`src/rtl/step_move_if.sv`:
```
// Command/status bundle between the host-side logic and step_move_controller.
// With STEP_POS_TRACK_EN defined it also carries pos_clear and position.
interface step_move_if #(
  parameter int STEP_W   = 16,
  parameter int PERIOD_W = 20
`ifdef STEP_POS_TRACK_EN
  ,
  parameter int POS_W    = 24
`endif
);
  logic                cmd_valid;
  logic                cmd_ready;
  logic                cmd_dir;
  logic [STEP_W-1:0]   cmd_steps;
  logic [PERIOD_W-1:0] cmd_period;
  logic                abort;
  logic                step_enable;
  logic                step_direction;
  logic                busy;
  logic                done;
  logic                aborted;
  logic [STEP_W-1:0]   steps_left;
`ifdef STEP_POS_TRACK_EN
  logic                      pos_clear;
  logic signed [POS_W-1:0]   position;

  modport master (
    output cmd_valid, cmd_dir, cmd_steps, cmd_period, abort, pos_clear,
    input  cmd_ready, step_enable, step_direction, busy, done, aborted,
           steps_left, position
  );
  modport slave (
    input  cmd_valid, cmd_dir, cmd_steps, cmd_period, abort, pos_clear,
    output cmd_ready, step_enable, step_direction, busy, done, aborted,
           steps_left, position
  );
`else
  modport master (
    output cmd_valid, cmd_dir, cmd_steps, cmd_period, abort,
    input  cmd_ready, step_enable, step_direction, busy, done, aborted,
           steps_left
  );
  modport slave (
    input  cmd_valid, cmd_dir, cmd_steps, cmd_period, abort,
    output cmd_ready, step_enable, step_direction, busy, done, aborted,
           steps_left
  );
`endif
endinterface

```
`src/rtl/step_move_controller.sv`:
```
// Step move sequencer: accepts a move command (direction, step count, period)
// and issues evenly spaced one-cycle step pulses to the phase FSM, then a
// one-cycle done. Optional macro STEP_POS_TRACK_EN adds a signed position
// counter with a synchronous clear.
//
// state | meaning
// IDLE  | waiting for a command, cmd_ready high
// RUN   | timer counting down, pulse when timer reaches 0
// DONE  | single-cycle completion (normal end or abort)
module step_move_controller #(
  parameter int STEP_W   = 16,
  parameter int PERIOD_W = 20
`ifdef STEP_POS_TRACK_EN
  ,
  parameter int POS_W    = 24
`endif
) (
  input  logic      clock,
  input  logic      reset,
  step_move_if.slave bus
);

  typedef enum logic [1:0] {IDLE, RUN, DONE} state_t;

  state_t              state_q, state_d;
  logic [PERIOD_W-1:0] timer_q, timer_d;
  logic [PERIOD_W-1:0] reload_q, reload_d;
  logic [STEP_W-1:0]   steps_q, steps_d;
  logic                dir_q, dir_d;
  logic                aborted_q, aborted_d;
  logic [PERIOD_W-1:0] period_m1;

  // A zero period behaves like a period of one (back-to-back pulses).
  assign period_m1 = (bus.cmd_period == '0) ? '0 : bus.cmd_period - PERIOD_W'(1);

  // All outputs decode from registered state only.
  assign bus.cmd_ready      = (state_q == IDLE);
  assign bus.step_enable    = (state_q == RUN) && (timer_q == '0);
  assign bus.step_direction = dir_q;
  assign bus.busy           = (state_q != IDLE);
  assign bus.done           = (state_q == DONE);
  assign bus.aborted        = aborted_q;
  assign bus.steps_left     = steps_q;

  // State and datapath registers.
  always_ff @(posedge clock or posedge reset) begin
    if (reset) begin
      state_q   <= IDLE;
      timer_q   <= '0;
      reload_q  <= '0;
      steps_q   <= '0;
      dir_q     <= 1'b1;
      aborted_q <= 1'b0;
    end else begin
      state_q   <= state_d;
      timer_q   <= timer_d;
      reload_q  <= reload_d;
      steps_q   <= steps_d;
      dir_q     <= dir_d;
      aborted_q <= aborted_d;
    end
  end

  // Next-state and datapath update.
  always_comb begin
    state_d   = state_q;
    timer_d   = timer_q;
    reload_d  = reload_q;
    steps_d   = steps_q;
    dir_d     = dir_q;
    aborted_d = aborted_q;
    case (state_q)
      IDLE: begin
        if (bus.cmd_valid) begin
          dir_d     = bus.cmd_dir;
          steps_d   = bus.cmd_steps;
          reload_d  = period_m1;
          timer_d   = period_m1;
          aborted_d = 1'b0;
          state_d   = (bus.cmd_steps == '0) ? DONE : RUN;
        end
      end
      RUN: begin
        if (timer_q == '0) begin
          steps_d = steps_q - STEP_W'(1);
          timer_d = reload_q;
          if (steps_q == STEP_W'(1)) state_d = DONE;
        end else begin
          timer_d = timer_q - PERIOD_W'(1);
        end
        // The pulse of this cycle (if any) is already counted above.
        if (bus.abort) begin
          state_d   = DONE;
          aborted_d = 1'b1;
        end
      end
      DONE: state_d = IDLE;
      default: state_d = IDLE;
    endcase
  end

`ifdef STEP_POS_TRACK_EN
  logic signed [POS_W-1:0] position_q;

  assign bus.position = position_q;

  // Position follows every step pulse; a clear in the same cycle wins.
  always_ff @(posedge clock or posedge reset) begin
    if (reset) begin
      position_q <= '0;
    end else if (bus.pos_clear) begin
      position_q <= '0;
    end else if (bus.step_enable) begin
      position_q <= dir_q ? position_q + POS_W'(1) : position_q - POS_W'(1);
    end
  end
`endif

endmodule

```
`src/flat_wrapper.sv`:
```
// flat-port wrapper written by rule: the top's interface ports become plain ports
module step_move_controller_flat 
#(
  parameter int STEP_W   = 16,
  parameter int PERIOD_W = 20

)
  (clock, reset, bus_cmd_valid, bus_cmd_dir, bus_cmd_steps, bus_cmd_period, bus_abort, bus_cmd_ready, bus_step_enable, bus_step_direction, bus_busy, bus_done, bus_aborted, bus_steps_left);
  step_move_if #(.STEP_W(STEP_W), .PERIOD_W(PERIOD_W)) bus_i ();
  input  logic clock;
  input  logic reset;
  input wire logic [$bits(bus_i.cmd_valid)-1:0] bus_cmd_valid;
  input wire logic [$bits(bus_i.cmd_dir)-1:0] bus_cmd_dir;
  input wire logic [$bits(bus_i.cmd_steps)-1:0] bus_cmd_steps;
  input wire logic [$bits(bus_i.cmd_period)-1:0] bus_cmd_period;
  input wire logic [$bits(bus_i.abort)-1:0] bus_abort;
  output wire logic [$bits(bus_i.cmd_ready)-1:0] bus_cmd_ready;
  output wire logic [$bits(bus_i.step_enable)-1:0] bus_step_enable;
  output wire logic [$bits(bus_i.step_direction)-1:0] bus_step_direction;
  output wire logic [$bits(bus_i.busy)-1:0] bus_busy;
  output wire logic [$bits(bus_i.done)-1:0] bus_done;
  output wire logic [$bits(bus_i.aborted)-1:0] bus_aborted;
  output wire logic [$bits(bus_i.steps_left)-1:0] bus_steps_left;
  assign bus_i.cmd_valid = bus_cmd_valid;
  assign bus_i.cmd_dir = bus_cmd_dir;
  assign bus_i.cmd_steps = bus_cmd_steps;
  assign bus_i.cmd_period = bus_cmd_period;
  assign bus_i.abort = bus_abort;
  assign bus_cmd_ready = bus_i.cmd_ready;
  assign bus_step_enable = bus_i.step_enable;
  assign bus_step_direction = bus_i.step_direction;
  assign bus_busy = bus_i.busy;
  assign bus_done = bus_i.done;
  assign bus_aborted = bus_i.aborted;
  assign bus_steps_left = bus_i.steps_left;
  step_move_controller #(.STEP_W(STEP_W), .PERIOD_W(PERIOD_W)) u_core (.clock(clock), .reset(reset), .bus(bus_i));
endmodule
```
`config.mk`:
```
export PLATFORM = ihp-sg13g2
export DESIGN_NAME = step_move_controller_flat
export DESIGN_NICKNAME = d
export VERILOG_FILES = /design/src/rtl/step_move_if.sv /design/src/rtl/step_move_controller.sv /design/src/flat_wrapper.sv
export SDC_FILE = /design/constraint.sdc
export NUM_CORES = 1
export LEC_CHECK = 0
export BUFFER_PORTS_ARGS = -buffer_cell sg13g2_buf_2
export CORE_MARGIN = 20
export CORE_UTILIZATION = 58
export CTS_CLUSTER_DIAMETER = 50
export CTS_CLUSTER_SIZE = 5
export DETAILED_ROUTE_END_ITERATION = 16
export PLACE_DENSITY = 0.88
export SLEW_MARGIN = 0
export SYNTH_ARGS = -nofsm -noshare
export SYNTH_HDL_FRONTEND = slang
export SYNTH_SLANG_ARGS = --single-unit
```
`constraint.sdc`:
```
create_clock -name clock -period 1.6 [get_ports clock]
set_clock_uncertainty 0.05 [all_clocks]
set_input_delay 0.16 -clock clock [delete_from_list [all_inputs] [get_ports clock]]
set_output_delay 0.16 -clock clock [all_outputs]
set_load 0.005 [all_outputs]
```
==> flow_metrics.env, run 1 <==
export IMPL_critPathArrivalTime_ns=1.31
export IMPL_yosysWarnings=1
export IMPL_clk_latency_ns=0.33
export IMPL_antenna_found_initial=0
export IMPL_status="finished with violations"
export IMPL_rows=28
export IMPL_grt_pass1_wl_um=23200
export IMPL_drt_metal2_wl_um=7650
export IMPL_syn_num_nets=499
export IMPL_cts_tree="done"
export IMPL_route_metal4_wl_um=1020
export IMPL_route_detailed_drc=0
export IMPL_fanout_violations=1
export IMPL_cts_path_max_buffers=2
export IMPL_rrSetupSlack_ns=0.10
export IMPL_fp_dieArea_um2=22100
export IMPL_violations="fanout limit"
export IMPL_yosys_cell_types_count=36
export IMPL_crit_type="reg -> out"
export IMPL_detailed_place_hpwl_um=11700
export IMPL_place_gp_congestion=0.540
export IMPL_io_pins=63
export IMPL_ys_flop_type="dfrbpq_1"
export IMPL_grt_pass1_vias=3698
export IMPL_hold_viol_final=0
export IMPL_synth_area_um2=6850
export IMPL_fmax_mhz=658
export IMPL_nWellTaps=0
export IMPL_synthToLayoutAreaGrowth_pct=16.5
export IMPL_cts_sink_count=60
export IMPL_drtAntennaViolNets=0
export IMPL_max_slew_margin_rel=0.890
export IMPL_tightestPinTransition_ns=0.276
export IMPL_synth_seq_cells=60
export IMPL_setup_viol=0
export IMPL_synth_top_area_frac=0.429
export IMPL_grt_usage=0.0926
export IMPL_syn_area_per_cell_um2=15.0
export IMPL_first_pass_iters=4
export IMPL_cap_violations=0
export IMPL_utilization=0.695
export IMPL_synth_area_leaders="dfrbpq_1 43%, o21ai_1 9.0%, a21oi_1 4.5%"
export IMPL_rr_endpoint="u_core.bus.steps_left[1]$_DFFE_PP0P_"
export IMPL_wl_metal3_um=6510
export IMPL_ys_seq_area_frac=0.429
export IMPL_grt_overflow=0
export IMPL_antenna_diode_count=0
export IMPL_routedWlPerCell_um=26.6
export IMPL_placed_cell_area_um2=7440
export IMPL_worstReg2RegStart="u_core.timer_q[1]$_DFFE_PP0P_"
export IMPL_finalNetCount=610
export IMPL_finalCritPeriodShare=0.950
export IMPL_startpoint_type="flip-flop"
export IMPL_die_width_um=149
export IMPL_hp_class="in -> reg"
export IMPL_ir_worst_vdd_uv=8500
export IMPL_via_count=3940
export IMPL_root_buffer="buf_4"
export IMPL_drive_gt1_frac=0.180
export IMPL_r2r_cells=8
export IMPL_final_min_clock_period_ns=1.52
export IMPL_port_buffer_count=62
export IMPL_worstSetupEndpointType="primary output"
export IMPL_final_max_slew_viol_count=0
export IMPL_grt_max_degree=17
export IMPL_cp_required_ns=1.39
export IMPL_setup_worst_path_end="bus_step_enable"
export IMPL_numCtsBuffers=17
export IMPL_final_cell_area_um2=7980
export IMPL_syn_inst=458
export IMPL_worstPathMaxFanout=8
export IMPL_clk_transition_reported_paths_ns=0.03
export IMPL_detail_route_wirelength_um=15200
export IMPL_core_area_um2=11500
export IMPL_vias_per_cell=6.90
export IMPL_die_h_um=149
export IMPL_fin_tns_setup_ns=0
export IMPL_synth_top_area_cell="dfrbpq_1"
export IMPL_start_util=0.597
export IMPL_crit_start="u_core.timer_q[1]$_DFFE_PP0P_"
export IMPL_cts_htree_levels=4
export IMPL_leakagePower_uw=0.268
export IMPL_drt_first_iter_violations=265
export IMPL_p_per_area_nw_per_um2=827
critical path, cell delays in order (launching register included):
cell	delay (ns)
dfrbpq_1	0.21
nor4_2	0.20
nand4_1	0.18
buf_4	0.15
nor3_2	0.12
buf_2	0.12
cells in the mapped netlist, types with 2 or more instances:
cell type and n:
nor2_2 2, buf_8 9, or4_1 4, nor3_1 32, a221oi_1 2, a22oi_1 21
nor4_2 3, xor2_1 3, a21oi_1 34, nand2_2 2, buf_1 23, nand3_1 11
and4_1 3, xnor2_1 10, or2_2 2, and2_1 7, nor4_1 16, nand2b_1 5
o21ai_1 68, a21oi_2 2, nor2b_1 7, or2_1 7, nand4_1 4, a21o_1 14
or3_1 2, nand2_1 35, dfrbpq_1 60, mux2_1 8, or4_2 2, inv_1 26
buf_2 4, nor2_1 26
routing by layer:
layer,vias to the layer above,share of wire,track usage
Metal1,1902,-,-
Metal2,1870,0.50,0.241
Metal3,168,0.43,0.138
Metal4,0,0.067,0.00467
Metal5,-,0,0
worst min-delay path by stage:
stage | startpoint | endpoint | slack (ns) | cells after the start
floorplan | bus_cmd_dir | u_core.bus.step_direction$_DFFE_PP1P_ | 0.19 | 1
global placement | u_core.bus.step_direction$_DFFE_PP1P_ | u_core.bus.step_direction$_DFFE_PP1P_ | 0.22 | 2
detailed placement | u_core.reload_q[10]$_DFFE_PP0P_ | u_core.reload_q[10]$_DFFE_PP0P_ | 0.23 | 2
CTS | bus_cmd_steps[2] | u_core.bus.steps_left[2]$_DFFE_PP0P_ | 0.004 | 3
global route | bus_cmd_steps[9] | u_core.bus.steps_left[9]$_DFFE_PP0P_ | 0.007 | 3
finish | bus_cmd_steps[2] | u_core.bus.steps_left[2]$_DFFE_PP0P_ | 0.01 | 3
sequential cells by signal, indices dropped and copies added (netlist names):
| register | cells |
|---|---|
| u_core.bus.steps_left | 16 |
| u_core.reload_q | 20 |
| u_core.timer_q | 20 |
| u_core.bus.step_direction | 1 |
| u_core.bus.aborted | 1 |
| u_core.state_q | 2 |
where the power goes:
group	internal (uW)	switching [uW]	total, uW
clock network	758	429	1190
logic	812	1210	2020
registers	3000	392	3390
total	4570	2030	6600
cell type report:
| class | instances | area, um2 |
|---|---|---|
| fillers | 557 | 3500 |
| repair buffers | 129 | 1140 |
| flip-flops and latches | 60 | 2940 |
| clock buffers | 17 | 392 |
| clock inverters | 4 | 21.8 |
| multi-input cells | 335 | 3350 |
| inverters | 26 | 142 |
through the flow:
stage               worst slack, ns  total power, uW  std cells  hold WS (ns)
floorplan                     0.129             4660        458         0.191
global placement            0.00553             5240        541         0.222
detailed placement          -0.0678             5340        541         0.228
CTS                          0.0898             6560        569       0.00357
global route                -0.0246             6910        571       0.00697
finish                       0.0803             6600        571        0.0103
timing repair:
item | 4_1_cts | 5_1_grt
setup endpoints to repair | 1 | 12
hold endpoints to repair | 5 | 1
pin swaps | 2 | 2
hold buffers | 5 | 1
gates resized for setup | 0 | 1
setup buffers | 2 | 1
gates cloned | 0 | 0
cells in the final DEF (no fill, tap or decap), drive strengths merged, types with 9 or more instances in the layout:
cell | netlist | layout
a21o | 14 | 14
a21oi | 36 | 36
a22oi | 21 | 21
buf | 37 | 140
dfrbpq | 60 | 60
inv | 26 | 30
nand2 | 37 | 37
nand3 | 11 | 11
nor2 | 28 | 28
nor3 | 33 | 33
nor4 | 19 | 19
o21ai | 68 | 68
or2 | 9 | 9
xnor2 | 10 | 10
cell families after synthesis:
family,count (synthesis),synth area share
AOI/OAI and AO/OA,141,0.203
and+or+nand+nor,173,0.236
buffers and inverters,63,0.0834
xor gates and xnor gates,13,0.0275
muxes,8,0.0212
DFF,60,0.429
Note: power is estimated with default switching activity, not from simulation.
==> run 2, diff against run 1 <==
- HOLD_SLACK_MARGIN: default -> 0.06
==> flow_metrics.env, run 2 (synthesized netlist as in run 1, its figures left out) <==
export IMPL_synthToLayoutAreaGrowth_pct=21.2
export IMPL_ir_worst_vdd_uv=9290
export IMPL_grt_overflow=0
export IMPL_cts_sink_count=60
export IMPL_grt_pass1_vias=3795
export IMPL_final_cell_mix="69 x buf_2, 68 x o21ai_1, 60 x dfrbpq_1"
export IMPL_max_slew_margin_rel=0.885
export IMPL_status="finished with violations"
export IMPL_p_per_area_nw_per_um2=802
export IMPL_drtAntennaViolNets=0
export IMPL_power_uw=6660
export IMPL_via_count=4072
export IMPL_worstSetupEndpointType="flip-flop"
export IMPL_die_width_um=149
export IMPL_cp_required_ns=1.75
export IMPL_fp_dieArea_um2=22100
export IMPL_port_buffer_count=62
export IMPL_fanout_violations=1
export IMPL_antenna_found_initial=0
export IMPL_hold_depth=3
export IMPL_nWellTaps=0
export IMPL_finalNetCount=629
export IMPL_critPathArrivalTime_ns=1.68
export IMPL_startpoint_type="primary input"
export IMPL_rows=28
export IMPL_grt_usage=0.0972
export IMPL_antenna_diode_count=0
export IMPL_io_pins=63
export IMPL_multi_input_area_um2=3350
export IMPL_clk_latency_ns=0.33
export IMPL_root_buffer="buf_4"
export IMPL_hold_viol_final=0
export IMPL_finalCritPeriodShare=0.954
export IMPL_drive_gt1_frac=0.178
export IMPL_final_max_slew_viol_count=0
export IMPL_leakagePower_uw=0.256
export IMPL_routedWlPerCell_um=27.1
export IMPL_regArea_um2=2940
export IMPL_rrSetupSlack_ns=0.10
export IMPL_cts_htree_levels=4
export IMPL_cts_tree="done"
export IMPL_numCtsBuffers=17
export IMPL_setup_viol=0
export IMPL_hp_class="in -> reg"
export IMPL_hold_slack_ns=0.0854
export IMPL_core_area_um2=11500
export IMPL_die_h_um=149
export IMPL_fmax_mhz=655
export IMPL_cts_path_max_buffers=2
export IMPL_fillCellCount=530
export IMPL_detail_route_wirelength_um=16000
export IMPL_route_detailed_drc=0
export IMPL_clk_transition_reported_paths_ns=0.03
export IMPL_layout_commonest_cell="buf_2"
export IMPL_final_min_clock_period_ns=1.53
export IMPL_worstPathMaxFanout=8
export IMPL_final_cell_area_um2=8300
export IMPL_placed_cell_area_um2=7440
export IMPL_r2r_cells=8
export IMPL_grt_pass1_wl_um=24200
export IMPL_tightestPinTransition_ns=0.288
export IMPL_first_pass_iters=5
export IMPL_vias_per_cell=6.90
export IMPL_drt_first_iter_violations=314
export IMPL_fin_tns_setup_ns=0
export IMPL_start_util=0.597
export IMPL_crit_type="in -> reg"
export IMPL_grt_max_degree=17
export IMPL_detailed_place_hpwl_um=11700
export IMPL_utilization=0.723
export IMPL_violations="fanout limit"
export IMPL_cap_violations=0
export IMPL_place_gp_congestion=0.540
run 2: changes by cell type in the layout (fill, tap and decap cells not counted), sizes merged:
cell         change
dlygate4sd3     +19
run 2: metrics by stage:
step | std cells | setup slack [ns]
floorplan | 458 | 0.129
global placement | 541 | 0.00553
detailed placement | 541 | -0.0678
CTS | 588 | 0.0217
global route | 590 | -0.0239
finish | 590 | 0.0739
run 2: critical path: stages:
cell and delay (ns):
dlygate4sd3_1 0.36, buf_2 0.09, or4_2 0.25, nand2b_1 0.14
nor4_2 0.15, buf_4 0.17, buf_2 0.12, nor3_1 0.07
a21oi_1 0.10, o21ai_1 0.08
run 2: repair_timing:
| action | in CTS | in global routing |
|---|---|---|
| gates resized for setup | 0 | 4 |
| setup buffers | 2 | 1 |
| endpoints found under the hold margin | 27 | 1 |
| pin swaps | 2 | 2 |
| endpoints found under the setup margin | 1 | 15 |
| hold buffers | 24 | 1 |
run 2: power breakdown:
part	switching, uW	internal, uW
registers	398	3000
logic	1230	838
clock network	431	759
run 2: path summary, 6_finish.rpt:
| path | startpoint | to |
|---|---|---|
| setup / recovery | bus_cmd_period[13] | u_core.timer_q[5]$_DFFE_PP0P_ |
| hold reg to reg | u_core.bus.step_direction$_DFFE_PP1P_ | u_core.bus.step_direction$_DFFE_PP1P_ |
| hold / removal | bus_cmd_steps[13] | u_core.bus.steps_left[13]$_DFFE_PP0P_ |
| max in group asynchronous | reset | u_core.bus.steps_left[7]$_DFFE_PP0P_ |
| setup reg to reg | u_core.timer_q[0]$_DFFE_PP0P_ | u_core.bus.steps_left[14]$_DFFE_PP0P_ |
| min in group asynchronous | reset | u_core.timer_q[18]$_DFFE_PP0P_ |
run 2: cell type report:
type	count	area share
Multi-Input combinational cell	335	0.404
Sequential cell	60	0.354
Timing Repair Buffer	148	0.175
Clock buffer	17	0.0472
Inverter	26	0.0170
Clock inverter	4	0.00262
run 2: per-layer routing:
metal,up-vias,global-route usage,wire length (um)
Metal2,1912,0.259,8050
Metal4,7,0.00594,1300
Metal5,-,0,57
Metal3,214,0.139,6590
Metal1,1939,-,-
==> run 3, diff against run 2 <==
- ABC_AREA: default -> 1
==> flow_metrics.env, run 3 <==
export IMPL_status="finished with violations"
export IMPL_violations="fanout limit, setup timing"
export IMPL_cap_violations=0
export IMPL_synthToLayoutAreaGrowth_pct=33.3
export IMPL_final_cells=731
export IMPL_cts_tree="done"
export IMPL_hold_depth=5
export IMPL_ir_worst_vdd_uv=12900
export IMPL_place_gp_congestion=0.514
export IMPL_worstPathMaxFanout=5
export IMPL_crit_type="reg -> reg"
export IMPL_hold_slack_ns=0.0730
export IMPL_io_pins=63
export IMPL_cts_sink_count=60
export IMPL_final_cell_area_um2=9550
export IMPL_vias_per_cell=7.33
export IMPL_r2r_cells=18
export IMPL_grt_pass1_wl_um=30900
export IMPL_hold_viol_final=0
export IMPL_via_count=5359
export IMPL_grt_max_degree=17
export IMPL_muxShareOfSynthArea=0.0203
export IMPL_yosysWarnings=1
export IMPL_fanout_violations=1
export IMPL_route_metal4_wl_um=4650
export IMPL_start_util=0.610
export IMPL_fmax_mhz=506
export IMPL_drt_metal2_wl_um=10800
export IMPL_rows=28
export IMPL_root_buffer="buf_4"
export IMPL_numCtsBuffers=17
export IMPL_ys_flop_type="dfrbpq_1"
export IMPL_synth_top_area_cell="dfrbpq_1"
export IMPL_drt_first_iter_violations=696
export IMPL_placed_cell_area_um2=8080
export IMPL_port_buffer_count=62
export IMPL_detail_route_wirelength_um=24900
export IMPL_synth_area_um2=7160
export IMPL_power_uw=7940
export IMPL_startpoint_type="flip-flop"
export IMPL_synthMostInstantiatedCell="nand2_1"
export IMPL_setup_viol=39
export IMPL_drive_gt1_frac=0.275
export IMPL_routedWlPerCell_um=34.1
export IMPL_antenna_found_initial=0
export IMPL_critPathArrivalTime_ns=2.13
export IMPL_clk_transition_reported_paths_ns=0.03
export IMPL_detailed_place_hpwl_um=12400
export IMPL_worstReg2RegStart="u_core.timer_q[3]$_DFFE_PP0P_"
export IMPL_synth_area_leaders="dfrbpq_1 41%, nand2_1 13%, nor2_1 8.7%"
export IMPL_cp_required_ns=1.76
export IMPL_wl_metal3_um=9360
export IMPL_route_detailed_drc=0
export IMPL_yosys_cell_types_count=31
export IMPL_syn_area_per_cell_um2=13.2
export IMPL_leakagePower_uw=0.237
export IMPL_p_per_area_nw_per_um2=832
export IMPL_worst_slack_ns=-0.377
export IMPL_grt_overflow=0
export IMPL_grt_usage=0.122
export IMPL_synth_top_area_frac=0.410
export IMPL_finalCritPeriodShare=1.24
export IMPL_clk_latency_ns=0.34
export IMPL_hp_class="in -> reg"
export IMPL_synth_comb_area_leader="simple AND/OR/NAND/NOR gates"
export IMPL_fp_dieArea_um2=22800
export IMPL_rr_endpoint="u_core.timer_q[18]$_DFFE_PP0P_"
export IMPL_fillCellCount=368
export IMPL_synth_compound_area_share=0.118
export IMPL_nWellTaps=0
export IMPL_worstSetupEndpointType="flip-flop"
export IMPL_final_cell_mix="93 x nand2_1, 79 x buf_1, 77 x buf_2"
export IMPL_ys_seq_area_frac=0.410
export IMPL_hp_start="bus_cmd_steps[4]"
export IMPL_dpl_worst_slack_ns=-0.0692
export IMPL_synth_simple_area_share=0.331
export IMPL_max_slew_margin_rel=0.838
export IMPL_finalNetCount=770
export IMPL_grt_pass1_vias=4616
export IMPL_rsz0062_at_grt="true"
export IMPL_min_to="u_core.bus.steps_left[4]$_DFFE_PP0P_"
export IMPL_synth_common_cells="126 x nand2_1, 86 x nor2_1, 60 x dfrbpq_1"
export IMPL_first_pass_iters=4
export IMPL_die_width_um=151
export IMPL_antenna_diode_count=0
export IMPL_rrSetupSlack_ns=-0.38
export IMPL_placed_cells=655
export IMPL_final_min_clock_period_ns=1.98
export IMPL_cts_path_max_buffers=2
export IMPL_syn_inst=542
export IMPL_die_h_um=151
export IMPL_layout_commonest_cell="nand2_1"
export IMPL_synth_xor_area_share=0.0365
export IMPL_final_max_slew_viol_count=0
export IMPL_core_area_um2=11700
export IMPL_cts_htree_levels=4
export IMPL_syn_num_nets=583
export IMPL_drtAntennaViolNets=0
export IMPL_tightestPinTransition_ns=0.405
export IMPL_synth_seq_cells=60
## run 3: cell count changes in the layout (fill, tap and decap cells not counted), moves of 22 or more
cell and change:
nand2_2 +32, nor2_1 +41, o21ai_1 -28, nand2_1 +58, nor2_2 +22, buf_1 +29
## run 3: cells by family (layout without fill, tap and decap cells)
logic type	Yosys count	count (layout)
AND/OR/NAND/NOR	295	295
AO/OA/AOI/OAI	89	89
buffers and inverters	72	261
flip-flops	60	60
XOR/XNOR	18	18
multiplexers	8	8
## run 3: worst max path at each step
stage | from | to | slack, ns | cells after the start
floorplan | u_core.timer_q[0]$_DFFE_PP0P_ | u_core.bus.steps_left[14]$_DFFE_PP0P_ | -0.06 | 13
global placement | bus_cmd_period[0] | u_core.timer_q[0]$_DFFE_PP0P_ | -0.03 | 13
detailed placement | bus_cmd_period[0] | u_core.timer_q[10]$_DFFE_PP0P_ | -0.07 | 13
CTS | u_core.timer_q[4]$_DFFE_PP0P_ | bus_step_enable | -0.19 | 11
global route | u_core.timer_q[5]$_DFFE_PP0P_ | u_core.timer_q[18]$_DFFE_PP0P_ | -0.43 | 18
finish | u_core.timer_q[3]$_DFFE_PP0P_ | u_core.timer_q[18]$_DFFE_PP0P_ | -0.38 | 18
## run 3: routing by layer
metal | vias up | share of wire | global-route usage
Metal4 | 35 | 0.19 | 0.0221
Metal3 | 668 | 0.38 | 0.173
Metal1 | 2180 | - | -
Metal5 | - | 0.0055 | 0
Metal2 | 2476 | 0.43 | 0.314
## run 3: final cells by class
cell class                      instances  area, um2  share of cell area
Multi-Input combinational cell        410       3880               0.407
Clock inverter                          4       21.8             0.00228
Sequential cell                        60       2940               0.308
Timing Repair Buffer                  192       2040               0.213
Inverter                               48        270              0.0283
Clock buffer                           17        392              0.0410
## run 3: stage by stage
stage                     setup TNS, ns   util
after global placement          -0.0476  0.688
after floorplan                  -0.812      -
after CTS                         -3.09  0.773
final                             -9.40  0.814
after detailed placement         -0.445  0.688
after global routing             -11.98  0.814
## run 3: where the power goes
part | internal, uW | switching [uW]
Combinational | 1240 | 1940
Clock | 761 | 483
Sequential | 3050 | 473
Total | 5050 | 2900
## run 3: repair_timing
action / CTS / global route
setup buffers: 23 / 22
pin swaps: 8 / 31
hold buffers: 18 / 0
setup endpoints to repair: 3 / 42
endpoints found under the hold margin: 17 / 0
gates resized for setup: 20 / 73
## run 3: critical path, stage by stage, from the launching register on
cell,delay [ns]
dfrbpq_2,0.19
nor2_2,0.09
nand2_2,0.08
nor3_2,0.10
nand4_1,0.13
buf_2,0.12
nor3_2,0.10
nand4_1,0.14
buf_2,0.12
nor2_2,0.09
buf_8,0.10
buf_16,0.07
buf_1,0.08
buf_8,0.08
buf_16,0.07
nand2_2,0.05
nand2_1,0.05
nor2_1,0.04
nor2_1,0.08
